`src/rtl/hamming_biriktirici.sv`:
```
// Sequential Hamming-distance accumulator with saturating running sum.
// Optional build macro HD_TEK_CEVRIM_EN: single-cycle full 32-bit popcount instead of the SAY loop.
module hamming_biriktirici #(
  parameter int unsigned ADIM_BIT  = 4,
  parameter int unsigned BIRIKIM_W = 16
) (
  input  logic                 clk_i,
  input  logic                 rst_ni,
  input  logic                 istek_gecerli_i,
  output logic                 istek_hazir_o,
  input  logic [31:0]          deger1_i,
  input  logic [31:0]          deger2_i,
  input  logic                 biriktir_i,
  input  logic                 temizle_i,
  output logic                 sonuc_gecerli_o,
  input  logic                 sonuc_hazir_i,
  output logic [BIRIKIM_W-1:0] sonuc_o,
  output logic                 doygun_o,
  output logic                 mesgul_o
);

  typedef enum logic [1:0] {BOS, SAY, SONUC} durum_t;

  durum_t               durum;
  durum_t               durum_sonraki;

  logic [31:0]          fark;
  logic                 kabul;
  logic [BIRIKIM_W-1:0] birikim;
  logic                 doygun;

  logic                 commit;
  logic [5:0]           mesafe;
  logic                 mod_biriktir;
  logic [BIRIKIM_W-1:0] taban;
  logic [BIRIKIM_W:0]   toplam;
  logic [BIRIKIM_W-1:0] commit_deger;
  logic                 commit_doygun;

  assign fark  = deger1_i ^ deger2_i;
  assign kabul = istek_gecerli_i & istek_hazir_o;

`ifdef HD_TEK_CEVRIM_EN

  function automatic logic [5:0] popcount32(input logic [31:0] v);
    logic [5:0] s;
    s = '0;
    for (int unsigned i = 0; i < 32; i++) s = s + 6'(v[i]);
    return s;
  endfunction

  always_comb begin
    commit       = kabul;
    mesafe       = popcount32(fark);
    mod_biriktir = biriktir_i;
  end

`else

  logic [31:0] kalan;
  logic [31:0] kalan_sonraki;
  logic [5:0]  ara_toplam;
  logic [5:0]  ara_sonraki;
  logic        biriktir;

  function automatic logic [5:0] adim_say(input logic [31:0] v);
    logic [5:0] s;
    s = '0;
    for (int unsigned i = 0; i < ADIM_BIT; i++) s = s + 6'(v[i]);
    return s;
  endfunction

  always_comb begin
    kalan_sonraki = kalan >> ADIM_BIT;
    ara_sonraki   = ara_toplam + adim_say(kalan);
  end

  // Equal operands commit straight from BOS with the live biriktir_i, since the latch is not yet loaded.
  always_comb begin
    commit       = 1'b0;
    mesafe       = '0;
    mod_biriktir = biriktir;
    case (durum)
      BOS: begin
        commit       = kabul && (fark == '0);
        mod_biriktir = biriktir_i;
      end
      SAY: begin
        commit = (kalan_sonraki == '0);
        mesafe = ara_sonraki;
      end
      default: ;
    endcase
  end

  always_ff @(posedge clk_i or negedge rst_ni) begin
    if (!rst_ni) begin
      kalan      <= '0;
      ara_toplam <= '0;
      biriktir   <= 1'b0;
    end else if (durum == BOS) begin
      if (kabul) begin
        kalan      <= fark;
        ara_toplam <= '0;
        biriktir   <= biriktir_i;
      end
    end else if (durum == SAY) begin
      kalan      <= kalan_sonraki;
      ara_toplam <= ara_sonraki;
    end
  end

`endif

  // A clear seen in BOS is folded into the base so a same-cycle accumulate starts from zero.
  always_comb begin
    taban  = (durum == BOS && temizle_i) ? '0 : birikim;
    toplam = {1'b0, taban} + (BIRIKIM_W+1)'(mesafe);
    if (mod_biriktir) begin
      commit_doygun = toplam[BIRIKIM_W];
      commit_deger  = toplam[BIRIKIM_W] ? '1 : toplam[BIRIKIM_W-1:0];
    end else begin
      commit_doygun = 1'b0;
      commit_deger  = BIRIKIM_W'(mesafe);
    end
  end

  always_ff @(posedge clk_i or negedge rst_ni) begin
    if (!rst_ni) begin
      birikim <= '0;
      doygun  <= 1'b0;
    end else if (commit) begin
      birikim <= commit_deger;
      doygun  <= commit_doygun;
    end else if (durum == BOS && temizle_i) begin
      birikim <= '0;
    end
  end

  always_ff @(posedge clk_i or negedge rst_ni) begin
    if (!rst_ni) durum <= BOS;
    else         durum <= durum_sonraki;
  end

  always_comb begin
    durum_sonraki = durum;
    case (durum)
      BOS: begin
        if (kabul) durum_sonraki = commit ? SONUC : SAY;
      end
      SAY: begin
        if (commit) durum_sonraki = SONUC;
      end
      SONUC: begin
        if (sonuc_hazir_i) durum_sonraki = BOS;
      end
      default: durum_sonraki = BOS;
    endcase
  end

  always_comb begin
    istek_hazir_o   = (durum == BOS);
    sonuc_gecerli_o = (durum == SONUC);
`ifdef HD_TEK_CEVRIM_EN
    mesgul_o        = 1'b0;
`else
    mesgul_o        = (durum == SAY);
`endif
    sonuc_o         = birikim;
    doygun_o        = doygun;
  end

endmodule

```
`config.mk`:
```
export PLATFORM = asap7
export DESIGN_NAME = hamming_biriktirici
export DESIGN_NICKNAME = d
export VERILOG_FILES = /design/src/rtl/hamming_biriktirici.sv
export SDC_FILE = /design/constraint.sdc
export NUM_CORES = 1
export LEC_CHECK = 0
export ABC_AREA = 1
export BUFFER_PORTS_ARGS = -buffer_cell BUFx2_ASAP7_75t_R
export CORE_UTILIZATION = 32
export CORNER = BC
export CTS_CLUSTER_DIAMETER = 8
export DETAILED_ROUTE_END_ITERATION = 8
export GPL_TIMING_DRIVEN = 0
export PLACE_DENSITY = 0.64
export SKIP_CTS_REPAIR_TIMING = 1
export SYNTH_ARGS = -nofsm -noshare
export SYNTH_HDL_FRONTEND = slang
export SYNTH_SLANG_ARGS = --single-unit
```
`constraint.sdc`:
```
# times in ps, capacitances in fF
create_clock -name clk_i -period 450 [get_ports clk_i]
set_input_delay 22.5 -clock clk_i [delete_from_list [all_inputs] [get_ports clk_i]]
set_output_delay 22.5 -clock clk_i [all_outputs]
set_load 10 [all_outputs]
```
Yosys cells after proc, flatten, opt, wreduce, memory -nomap -nowiden
Cells that the tools add are included.

storage, ports and cells
  bits of input ports = 70
  word-level logic and storage cells = 46
  output and inout port bits = 20
  bits in registers = 58

cells by class
  reductions and logical operators = 9
  $add $sub $neg = 5
  muxes and demuxes = 19
  bitwise gates (word level) = 2
  eq/ne operators = 5

operator list
  operator            count
  $mux 32             3
  $logic_not 32->1    2
  $mux 16             4
  $xor 32x32->32      1
  $mux 6              4
  $add 16x6->17       1
  $mux 2              4
  $add 6x4->6         1
  $ne 2x1->1 const B  3
  $pmux 2 s3          1
  $add 3x1->4         1
  $reduce_and 2->1    2
  $add 2x1->3         1
  $reduce_and 3->1    1
  $add 1x1->2         1
  $eq 2x1->1 const B  1
  $eq 2x2->1 const B  1
  $logic_and 1x1->1   2
  $logic_not 2->1     1
  $mux 1              2
  $pmux 1 s2          1
  $reduce_bool 2->1   1
  $and 1x1->1         1

Depth between registers and ports, before layout
Gate-level depths: netlist (run 1).

  word-level depth = 9
  mapped depth = 16

Least setup slack after synthesis (run 1)
OpenSTA, ideal clock, no wires.

  kind = flip-flop to flip-flop
  start point = register kalan[1]
  end point = register birikim[9] (netlist: sonuc_o[9])
  period minus slack after synthesis = 393.3 ps
  buffers on the path = 0
  cell stages (with the launch flop) = 15
  arrival time = 377.6 ps
  slack = 56.7 ps
  cells stage by stage = DFFASRHQNx1 > INVx1 > FAx1 > FAx1 > FAx1 > NOR2x1 > FAx1 > INVx1 > MAJx2 > AOI21x1 > OAI21x1 > NAND2x2 > OR2x2 > AOI21x1 > OAI21x1

on the way
  cells in the longest elaborated chain, start to end = 9

ends and longest elaborated chain
  item                    line  RTL
  start, declared         60    logic [31:0] kalan;
  start signal, assigned  103   kalan <= fark;
  start signal, assigned  108   kalan <= kalan_sonraki;
  $add 1x1->2             69    for (int unsigned i = 0; i < ADIM_BIT; i++) s = s + 6'(v[i]);
  $add 2x1->3             69
  $add 3x1->4             69
  $add 6x4->6             75    ara_sonraki = ara_toplam + adim_say(kalan);
  $mux 6                  83    case (durum)
  $add 16x6->17           118   toplam = {1'b0, taban} + (BIRIKIM_W+1)'(mesafe);
  $mux 16                 121   commit_deger = toplam[BIRIKIM_W] ? '1 : toplam[BIRIKIM_W-1:0];
  $mux 16                 119   if (mod_biriktir) begin
  $mux 16                 132   end else if (commit) begin
  end signal, assigned    133   birikim <= commit_deger;
  end, declared           29    logic [BIRIKIM_W-1:0] birikim;

No other way between the ends.
A chain may end at the register's enable or synchronous reset.

Final worst setup path (run 1)
Ends and elaborated chain as after synthesis.

==> results of run 1 <==
==> layout by cell type, fill, tap and decap left out, drive strengths merged <==
cell / Yosys / layout
NOR2: 56 / 56
AO32: 1 / 1
OR4: 8 / 8
AOI21: 27 / 27
NOR3: 4 / 4
DFFASRHQN: 58 / 58
FA: 5 / 5
OA21: 3 / 3
XOR2: 26 / 26
AND2: 12 / 12
AND3: 16 / 16
INV: 77 / 79
XNOR2: 10 / 10
NAND3: 10 / 10
OAI21: 46 / 46
AOI22: 2 / 2
AND4: 17 / 17
AO21: 55 / 55
BUF: 19 / 130
MAJ: 3 / 3
OR2: 4 / 4
NAND2: 45 / 45
TIEHI: 1 / 58
AO22: 1 / 1
OAI22: 18 / 18
==> sequential cells by signal (all words and copies together), names as in the netlist <==
signal,count
durum,2
sonuc_o,16
ara_toplam,6
kalan,32
biriktir,1
doygun_o,1
==> stage by stage <==
| step | hold slack (ps) | worst slack, ps |
|---|---|---|
| 2_1_floorplan | 5.597 | 56.66 |
| 3_3_place_gp | 38.38 | 27.53 |
| 3_5_place_dp | 38.64 | 24.77 |
| 4_1_cts | -11.90 | 22.65 |
| 5_1_grt | 0.1994 | 4.574 |
| 6_report | 0.5604 | 25.17 |
==> worst paths after layout <==
check                                    from           to  slack (ps)  depth (start not counted)
worst max-delay path                 kalan[1]   sonuc_o[9]          25                         14
worst min-delay path                   rst_ni  sonuc_o[11]         0.6                          1
worst max register to register       kalan[1]   sonuc_o[9]          25                         14
worst min register to register       kalan[3]     kalan[3]          38                          1
max in group asynchronous              rst_ni   sonuc_o[3]         393                          1
min in group clk_i              sonuc_hazir_i     durum[1]           3                          4
==> critical path: stages (launching register included) <==
cell,delay [ps]
DFFASRHQNx1,47
INVx1,13
FAx1,51
FAx1,33
FAx1,63
NOR2x1,25
FAx1,28
INVx1,20
MAJx2,26
AOI21x1,14
OAI21x1,23
NAND2x2,25
OR2x2,20
AOI21x1,8
OAI21x1,9
==> cell families after synthesis <==
family	count (synthesis)	synth area share
AOI/OAI and AO/OA	153	0.2456
and+or+nand+nor	172	0.2488
DFF	58	0.3215
xor gates and xnor gates	36	0.08465
adders and majority gates	8	0.02068
buffers and inverters	96	0.07804
other	1	0.0006397
==> final cells by class <==
type / instances / area [sq um]
fillers: 1092 / 125.6
clock buffers: 14 / 1.866
multi-input cells: 369 / 41.01
tie cells: 58 / 2.537
clock inverters: 2 / 0.1750
inverters: 77 / 3.543
well taps: 106 / 3.091
repair buffers: 97 / 7.071
plain buffers: 19 / 1.793
flip-flops and latches: 58 / 21.99
==> power by group <==
part	leakage [nW]	switching (W)	total (W)	internal, W
clock network	1.70	0.0000770	0.000185	0.000108
logic	36.1	0.000354	0.000629	0.000274
registers	6.34	0.0000688	0.000315	0.000246
==> per-layer routing <==
metal	wire, microns	global-route usage	vias up
M7	0	0	-
M6	0	0	0
M5	25	0.01617	0
M4	161	0.02912	23
M3	740	0.1331	294
M2	636	0.1637	2855
M1	-	-	1998
==> reports/results.txt, run 1 <==
Outcome: complete, no violations
FF+latch count, synth: 58
Initial Util: 0.3277
IO buf count: 89
Achievable Freq: 2354 MHz
H-tree Lvls: 3
Row cnt: 53
TritonCTS Buffers: 9
Antenna Cells: 0
Count leader, synth: INVx1
CP max FO: 7
PD cells: 13580 nW/um^2
Clock tree buffer depth: 2
Overflow after GRT: 0
Final critical-path share of the clock period: 0.9441
Die Span X: 16.62 microns
Critical Path End Type: register
Syn. warnings: 1
Total Power: 0.001128 W
WP data arrival: 457 ps
Unique masters post-synth: 36
Cell accounting for the most synthesized area: DFFASRHQNx1
Root Driver: BUFx4
Design Area, Final: 83.08 sq um
HPWL after DPL: 1.254 mm
Mapped Area: 68.38 sq um
Final hold vios: 0
Share of post-route cells with drive strength above 1: 0.2954
Final cell count without fillers: 800
Async S/R FF share, synth: 1.000
Placed cells: 776
MaxCap Viol Count: 0
Syn Inst Count: 524
Wire length per cell: 1.955 microns
Detailed Route Iter0 Violations: 75
Final design utilization: 0.3982
RSZ-0062 raised after global routing: false
Leak: 44.10 nW
Via count: 5170
WP data required: 483 ps
Number of I/O pins: 90
DR vias/cell: 6.463
Worst-Skew Late Latency: 47 ps
Vias in the first global route: 4831
Setup TNS: 0 ps
Clk sink count: 58
Slew @ Worst Pin: 225.9 ps
Tmin final: 424.8 ps
Main area contributors after synthesis: DFFASRHQNx1, OAI21x1, AO21x1
Clock Pin Slew Worst Setup and Hold Paths: 16 ps
Register area share after synthesis: 0.3215
CORE AREA: 208.6 sq um
Drt total wl: 1.564 mm
Pre-antenna DRT Iters: 3
Average footprint of a synthesized cell: 0.1305 sq um
DRC violations left: 0
Max_slew headroom: 0.2940
Critical path class: register to register
Die height: 16.62 microns
Worst vdd ir: 4.751 mV
First-pass GRT wire length: 2.466 mm
Synth-to-Final Area Change: 21.49%
Largest net degree at the start of global routing: 59
Full die area: 276.2 sq um
Hold WC Path Type: input pin to asynchronous set/reset pin
Pins Over Slew Limit: 0
Synth top cells by count: INVx1, DFFASRHQNx1, AO21x1, NOR2x1, OAI21x1
Primary FF master, synth: DFFASRHQNx1
GR Util All Layers: 0.06985
Startpoint Class: register
Final setup vio count: 0
Post-synth top area share: 0.3215
Clk_skew: 3.133 ps
Nets: 764
Routability congestion estimate: 0.5890
Placed cell area: 80.45 sq um
Post-route ant nets: 0
CTS tree: built
No activity file was read; power rests on OpenSTA's default activity.
==> inputs of run 2 (changes only) <==
--- a/config.mk
+++ b/config.mk
@@ -7,6 +7,7 @@
 export LEC_CHECK = 0
 export ABC_AREA = 1
 export BUFFER_PORTS_ARGS = -buffer_cell BUFx2_ASAP7_75t_R
+export CORE_MARGIN = 1.2
 export CORE_UTILIZATION = 32
 export CORNER = BC
 export CTS_CLUSTER_DIAMETER = 8
==> constraint.sdc (replaced) <==
# times in ps, capacitances in fF
create_clock -name clk_i -period 450 [get_ports clk_i]
set_input_delay 90 -clock clk_i [delete_from_list [all_inputs] [get_ports clk_i]]
set_output_delay 90 -clock clk_i [all_outputs]
set_load 10 [all_outputs]
==> reports/results.txt, run 2 (synthesis results as in run 1) <==
Outcome: complete, no violations
Leak: 43.24 nW (-1.9%)
Hold Worst Slack: 38.19 ps (+37.63 ps)
Clock Pin Slew Worst Setup and Hold Paths: 16 ps (about the same)
Most frequent cells in the layout: BUFx2, INVx1, DFFASRHQNx1, TIEHIx1, AO21x1
Hold Path Stages: 1
Achievable Freq: 2353 MHz (about the same)
H-tree Lvls: 3 (unchanged)
Worst-Skew Late Latency: 47 ps (about the same)
Die height: 17.02 microns (+2.4%)
# fillers: 1063 (-2.7%)
CP cell instances: INVx1, FAx1, FAx1, FAx1, NOR2x1, FAx1, INVx1, MAJx2, AOI21x1, OAI21x1, NAND2x2, OR2x2, AOI21x1, OAI21x1
Max reg flops: 32 (unchanged)
WP buf/inv: 2 (unchanged)
DRC violations left: 0 (unchanged)
CORE AREA: 207.9 sq um (-0.37%)
Largest net degree at the start of global routing: 59 (unchanged)
Nets: 756 (-1.0%)
Seq pwr share: 0.289 (+0.010)
DR vias/cell: 6.460 (about the same)
Full die area: 289.6 sq um (+4.9%)
Slowest Stage Delay on Critical Path: 60 ps (-3 ps)
Share of post-route cells with drive strength above 1: 0.2861 (-0.009258)
Vias in the first global route: 4921 (+1.9%)
Synth-to-Final Area Change: 19.92%
Wire length per cell: 1.971 microns (+0.81%)
Final hold vios: 0 (unchanged)
Antenna Cells: 0 (unchanged)
Overflow after GRT: 0 (unchanged)
Most common cell after layout, fill and taps aside: BUFx2
Via count: 5110 (-1.2%)
WP data arrival: 458 ps (about the same)
Psw: 0.0004979 W (-0.41%)
Setup TNS: 0 ps (unchanged)
Multi-input gate area: 41.01 sq um (unchanged)
Number of I/O pins: 90 (unchanged)
First-pass GRT wire length: 2.474 mm (+0.32%)
Root Driver: BUFx4
CP max FO: 7 (unchanged)
FF+latch area: 21.99 sq um (unchanged)
Die Span X: 17.02 microns (+2.4%)
WL M4: 185 microns (+15%)
Worst vdd ir: 5.369 mV (+13%)
RSZ-0062 raised after global routing: false
Crit path top cell by count: FAx1
TritonCTS Buffers: 9 (unchanged)
Internal power: 0.0005893 W (-6.2%)
Largest register by flop count: kalan
Gate power share: 0.575 (+0.018)
Initial Util: 0.3290 (+0.001219)
Routability congestion estimate: 0.5710 (-3.1%)
WP data required: 483 ps (about the same)
MaxCap Viol Count: 0 (unchanged)
Final critical-path share of the clock period: 0.9445 (about the same)
Hold WC Path Type: register to register
Startpoint Class: register
Clk sink count: 58 (unchanged)
Levels on crit path: 14 (unchanged)
Drt total wl: 1.559 mm (-0.32%)
CP max stage cell: FAx1
HPWL after DPL: 1.258 mm (+0.30%)
CP delay by family, top: adder cells
Detailed Route Iter0 Violations: 93 (+24%)
Critical path class: register to register
CTS tree: built
Clk_skew: 3.027 ps (-0.1066 ps)
Clock tree buffer depth: 2 (unchanged)
Critical Path End Type: register
Final setup vio count: 0 (unchanged)
Pins Over Slew Limit: 0 (unchanged)
GR Util All Layers: 0.06795 (-0.001903)
IO buf count: 89 (unchanged)
PD cells: 13260 nW/um^2 (-2.4%)
R2R depth: 14 (unchanged)
M3 wire length: 731 microns (-1.2%)
Row cnt: 53 (unchanged)
Slew @ Worst Pin: 204.5 ps (-21.45 ps)
Tmin final: 425.0 ps (+0.1716 ps)
Post-route ant nets: 0 (unchanged)
Final design utilization: 0.3945 (-0.003710)
Sw Ratio: 0.4579 (+0.01481)
Max_slew headroom: 0.3611 (+0.06703)
M2 wire length: 614 microns (-3.5%)
Pre-antenna DRT Iters: 4 (+1)
Clock network fraction of design power: 0.136 (-0.028)
## run 2: cell types whose count changed in the layout (fill, tap and decap cells not counted), sizes merged
cell,previous run,this run
BUF,130,119
INV,79,81
## run 2: cell type report
type | count | share of cell area
clock buffer | 11 | 0.01494
tie | 58 | 0.03094
clock inverter | 4 | 0.003912
timing repair buffer | 89 | 0.07913
buffer | 19 | 0.02187
sequential | 58 | 0.2681
inverter | 77 | 0.04321
multi-input combinational | 369 | 0.5002
tap | 106 | 0.03770
## run 2: through the flow
stage               instances  worst slack, ps  cell area, sq um  total power [W]
floorplan                 581            56.66             70.87        0.0008694
global placement          776            28.10             80.45        0.0009432
detailed placement        776            25.63             80.45        0.0009450
CTS                       791            22.29             82.00         0.001092
global route              791            1.230             82.00         0.001130
finish                    791            24.99             82.00         0.001087
## run 2: layer usage
| metal | track usage | vias up | part of all wire |
|---|---|---|---|
| M7 | 0 | - | 0 |
| M6 | 0 | 0 | 0 |
| M5 | 0.01388 | 0 | 0.018 |
| M4 | 0.03385 | 27 | 0.12 |
| M3 | 0.1301 | 293 | 0.47 |
| M2 | 0.1550 | 2810 | 0.39 |
| M1 | - | 1980 | - |
## run 2: worst paths after layout
check	start	endpoint	slack, ps
min in group asynchronous	rst_ni	sonuc_o[11]	80
worst min register to register	kalan[3]	kalan[3]	38
worst max-delay path	kalan[1]	sonuc_o[9]	25
worst max register to register	kalan[1]	sonuc_o[9]	25
worst min-delay path	kalan[3]	kalan[3]	38
max in group asynchronous	rst_ni	kalan[9]	328
## run 2: worst reg2reg max path: cells and delay by family (launching register included)
family          cells  stage delay (ps)
compound gates      4               55
flops               1               47
buf+inv             2               34
fa+ha+maj           5              204
simple gates        3               72
## run 2: power by group through the flow
stage	clock, W	combinational [W]	sequential, W
after floorplan	0	0.000562	0.000308
after global placement	0	0.000625	0.000318
after detailed placement	0	0.000627	0.000318
after CTS	0.000150	0.000628	0.000314
after global routing	0.000157	0.000655	0.000318
final	0.000148	0.000626	0.000314
==> inputs of run 3 (changes only) <==
--- a/config.mk
+++ b/config.mk
@@ -8,12 +8,12 @@
 export ABC_AREA = 1
 export BUFFER_PORTS_ARGS = -buffer_cell BUFx2_ASAP7_75t_R
 export CORE_MARGIN = 1.2
-export CORE_UTILIZATION = 32
+export CORE_UTILIZATION = 55
 export CORNER = BC
 export CTS_CLUSTER_DIAMETER = 8
 export DETAILED_ROUTE_END_ITERATION = 8
 export GPL_TIMING_DRIVEN = 0
-export PLACE_DENSITY = 0.64
+export PLACE_DENSITY = 0.91
 export SKIP_CTS_REPAIR_TIMING = 1
 export SYNTH_ARGS = -nofsm -noshare
 export SYNTH_HDL_FRONTEND = slang
==> reports/results.txt, run 3 (synthesis results as in run 1) <==
Most frequent cells in the layout: BUFx2, INVx1, DFFASRHQNx1, TIEHIx1, AO21x1
R2R setup slack: 20 ps (-5 ps)
HPWL after DPL: 1.260 mm (+0.17%)
Clk sink count: 58 (unchanged)
CORE AREA: 119.6 sq um (-42%)
Achievable Freq: 2324 MHz (-1.2%)
Most common cell after layout, fill and taps aside: BUFx2
Hold WC Path Type: register to register
Largest register by flop count: kalan
Synth-to-Final Area Change: 19.15%
MaxCap Viol Count: 0 (unchanged)
Crit path top cell by count: FAx1
Final critical-path share of the clock period: 0.9563 (+0.01188)
Setup TNS: 0 ps (unchanged)
Final setup vio count: 0 (unchanged)
GR Layer Usage M4: 0.03456 (+0.0007108)
Row cnt: 40 (-25%)
TritonCTS Buffers: 9 (unchanged)
Pre-antenna DRT Iters: 3 (-1)
CP cell instances: INVx1, FAx1, FAx1, FAx1, NOR2x1, FAx1, INVx1, MAJx2, AOI21x1, OAI21x1, NAND2x2, OR2x2, AOI21x1, OAI21x1
WP buf/inv: 2 (unchanged)
First-pass GRT wire length: 2.449 mm (-1.0%)
Worst-Skew Late Latency: 46 ps (about the same)
Startpoint Class: register
Clock Pin Slew Worst Setup and Hold Paths: 16 ps (about the same)
Tmin final: 430.4 ps (+5.344 ps)
Largest net degree at the start of global routing: 59 (unchanged)
Initial Util: 0.5719 (+0.2430)
FF-to-FF Start: kalan[1]
CP startpoint: kalan[1]
DR vias/cell: 6.935 (+7.3%)
Clock tree buffer depth: 2 (unchanged)
Hold_sp: kalan[1]
M3 usage: 0.2266 (+0.09655)
Vias in the first global route: 5109 (+3.8%)
WP data arrival: 462 ps (+4 ps)
RSZ-0062 raised after global routing: false
Final cell count without fillers: 765 (-3.3%)
Clk_skew: 3.246 ps (+0.2194 ps)
Leak: 43.48 nW (+0.57%)
Max_slew headroom: 0.3316 (-0.02949)
Critical Path End Type: register
WP data required: 482 ps (about the same)
Design Area, Final: 81.47 sq um (-0.64%)
Via count: 5305 (+3.8%)
Die height: 13.55 microns (-20%)
Pins Over Slew Limit: 0 (unchanged)
Hold Worst Slack: 39.14 ps (+0.9491 ps)
GRT busiest layer: M3
Full die area: 183.6 sq um (-37%)
Slowest Stage Delay on Critical Path: 65 ps (+5 ps)
Die Span X: 13.55 microns (-20%)
Drt total wl: 1.551 mm (-0.51%)
Number of I/O pins: 90 (unchanged)
PD cells: 13670 nW/um^2 (+3.1%)
Wire length per cell: 2.027 microns (+2.9%)
CP max stage cell: FAx1
Detailed Route Iter0 Violations: 137 (+47%)
Max reg flops: 32 (unchanged)
Outcome: complete, no violations
Post-route ant nets: 0 (unchanged)
CP delay by family, top: adder cells
Root Driver: BUFx4
Placed cells: 750 (-3.4%)
Critical path class: register to register
H-tree Lvls: 3 (unchanged)
Routability congestion estimate: 0.5597 (-2.0%)
Worst vdd ir: 8.516 mV (+59%)
Antenna Cells: 0 (unchanged)
CP max FO: 7 (unchanged)
GR Util All Layers: 0.1046 (+0.03668)
Share of post-route cells with drive strength above 1: 0.2861 (unchanged)
Final hold vios: 0 (unchanged)
Overflow after GRT: 0 (unchanged)
M2 Usage GRT: 0.2117 (+0.05670)
CTS tree: built
Slew @ Worst Pin: 213.9 ps (+9.435 ps)
IO buf count: 89 (unchanged)
DRC violations left: 0 (unchanged)
Placed cell area: 79.69 sq um (-0.94%)
Nets: 756 (unchanged)
-- run 3: cell types whose count changed in the layout (fill, tap and decap cells not counted), sizes merged --
cell | previous run | this run
INV | 81 | 78
BUF | 119 | 122
-- run 3: report_power, final --
part / switching [W] / internal [W]
sequential: 0.0000701 / 0.000246
combinational: 0.000359 / 0.000273
clock: 0.0000710 / 0.0000939
-- run 3: layout make-up --
type / count / area, sq um
Timing Repair Buffer: 89 / 6.488
Tie cell: 58 / 2.537
Inverter: 77 / 3.543
Clock inverter: 1 / 0.07290
Clock buffer: 14 / 1.706
Tap cell: 80 / 2.333
Buffer: 19 / 1.793
Fill cell: 549 / 38.08
Multi-Input combinational cell: 369 / 41.01
Sequential cell: 58 / 21.99
-- run 3: per-stage QoR --
stage	worst slack [ps]	power, W	util
3_5_place_dp	24.93	0.0009475	0.6666
3_3_place_gp	32.52	0.0009338	0.6666
5_1_grt	3.873	0.001146	0.6815
4_1_cts	22.17	0.001110	0.6815
2_1_floorplan	56.66	0.0008694	-
6_report	19.65	0.001113	0.6815
-- run 3: final timing paths --
kind / to / cells past startpoint
worst max-delay path: sonuc_o[9] / 14
worst min-delay path: kalan[1] / 1
worst max register to register: sonuc_o[9] / 14
worst min register to register: kalan[1] / 1
max in group asynchronous: sonuc_o[15] / 1
min in group asynchronous: sonuc_o[5] / 1
-- run 3: per-layer routing --
layer | routed length (microns) | up-vias
M5 | 67 | 0
M4 | 201 | 57
M7 | 0 | -
M2 | 470 | 2838
M1 | - | 1980
M6 | 0 | 0
M3 | 812 | 430
-- run 3: worst register-to-register path: stages (launching register included) --
cell and delay (ps):
DFFASRHQNx1 47, INVx1 14, FAx1 53, FAx1 36
FAx1 66, NOR2x1 25, FAx1 30, INVx1 20
MAJx2 26, AOI21x1 14, OAI21x1 24, NAND2x2 26
OR2x2 21, AOI21x1 8, OAI21x1 9
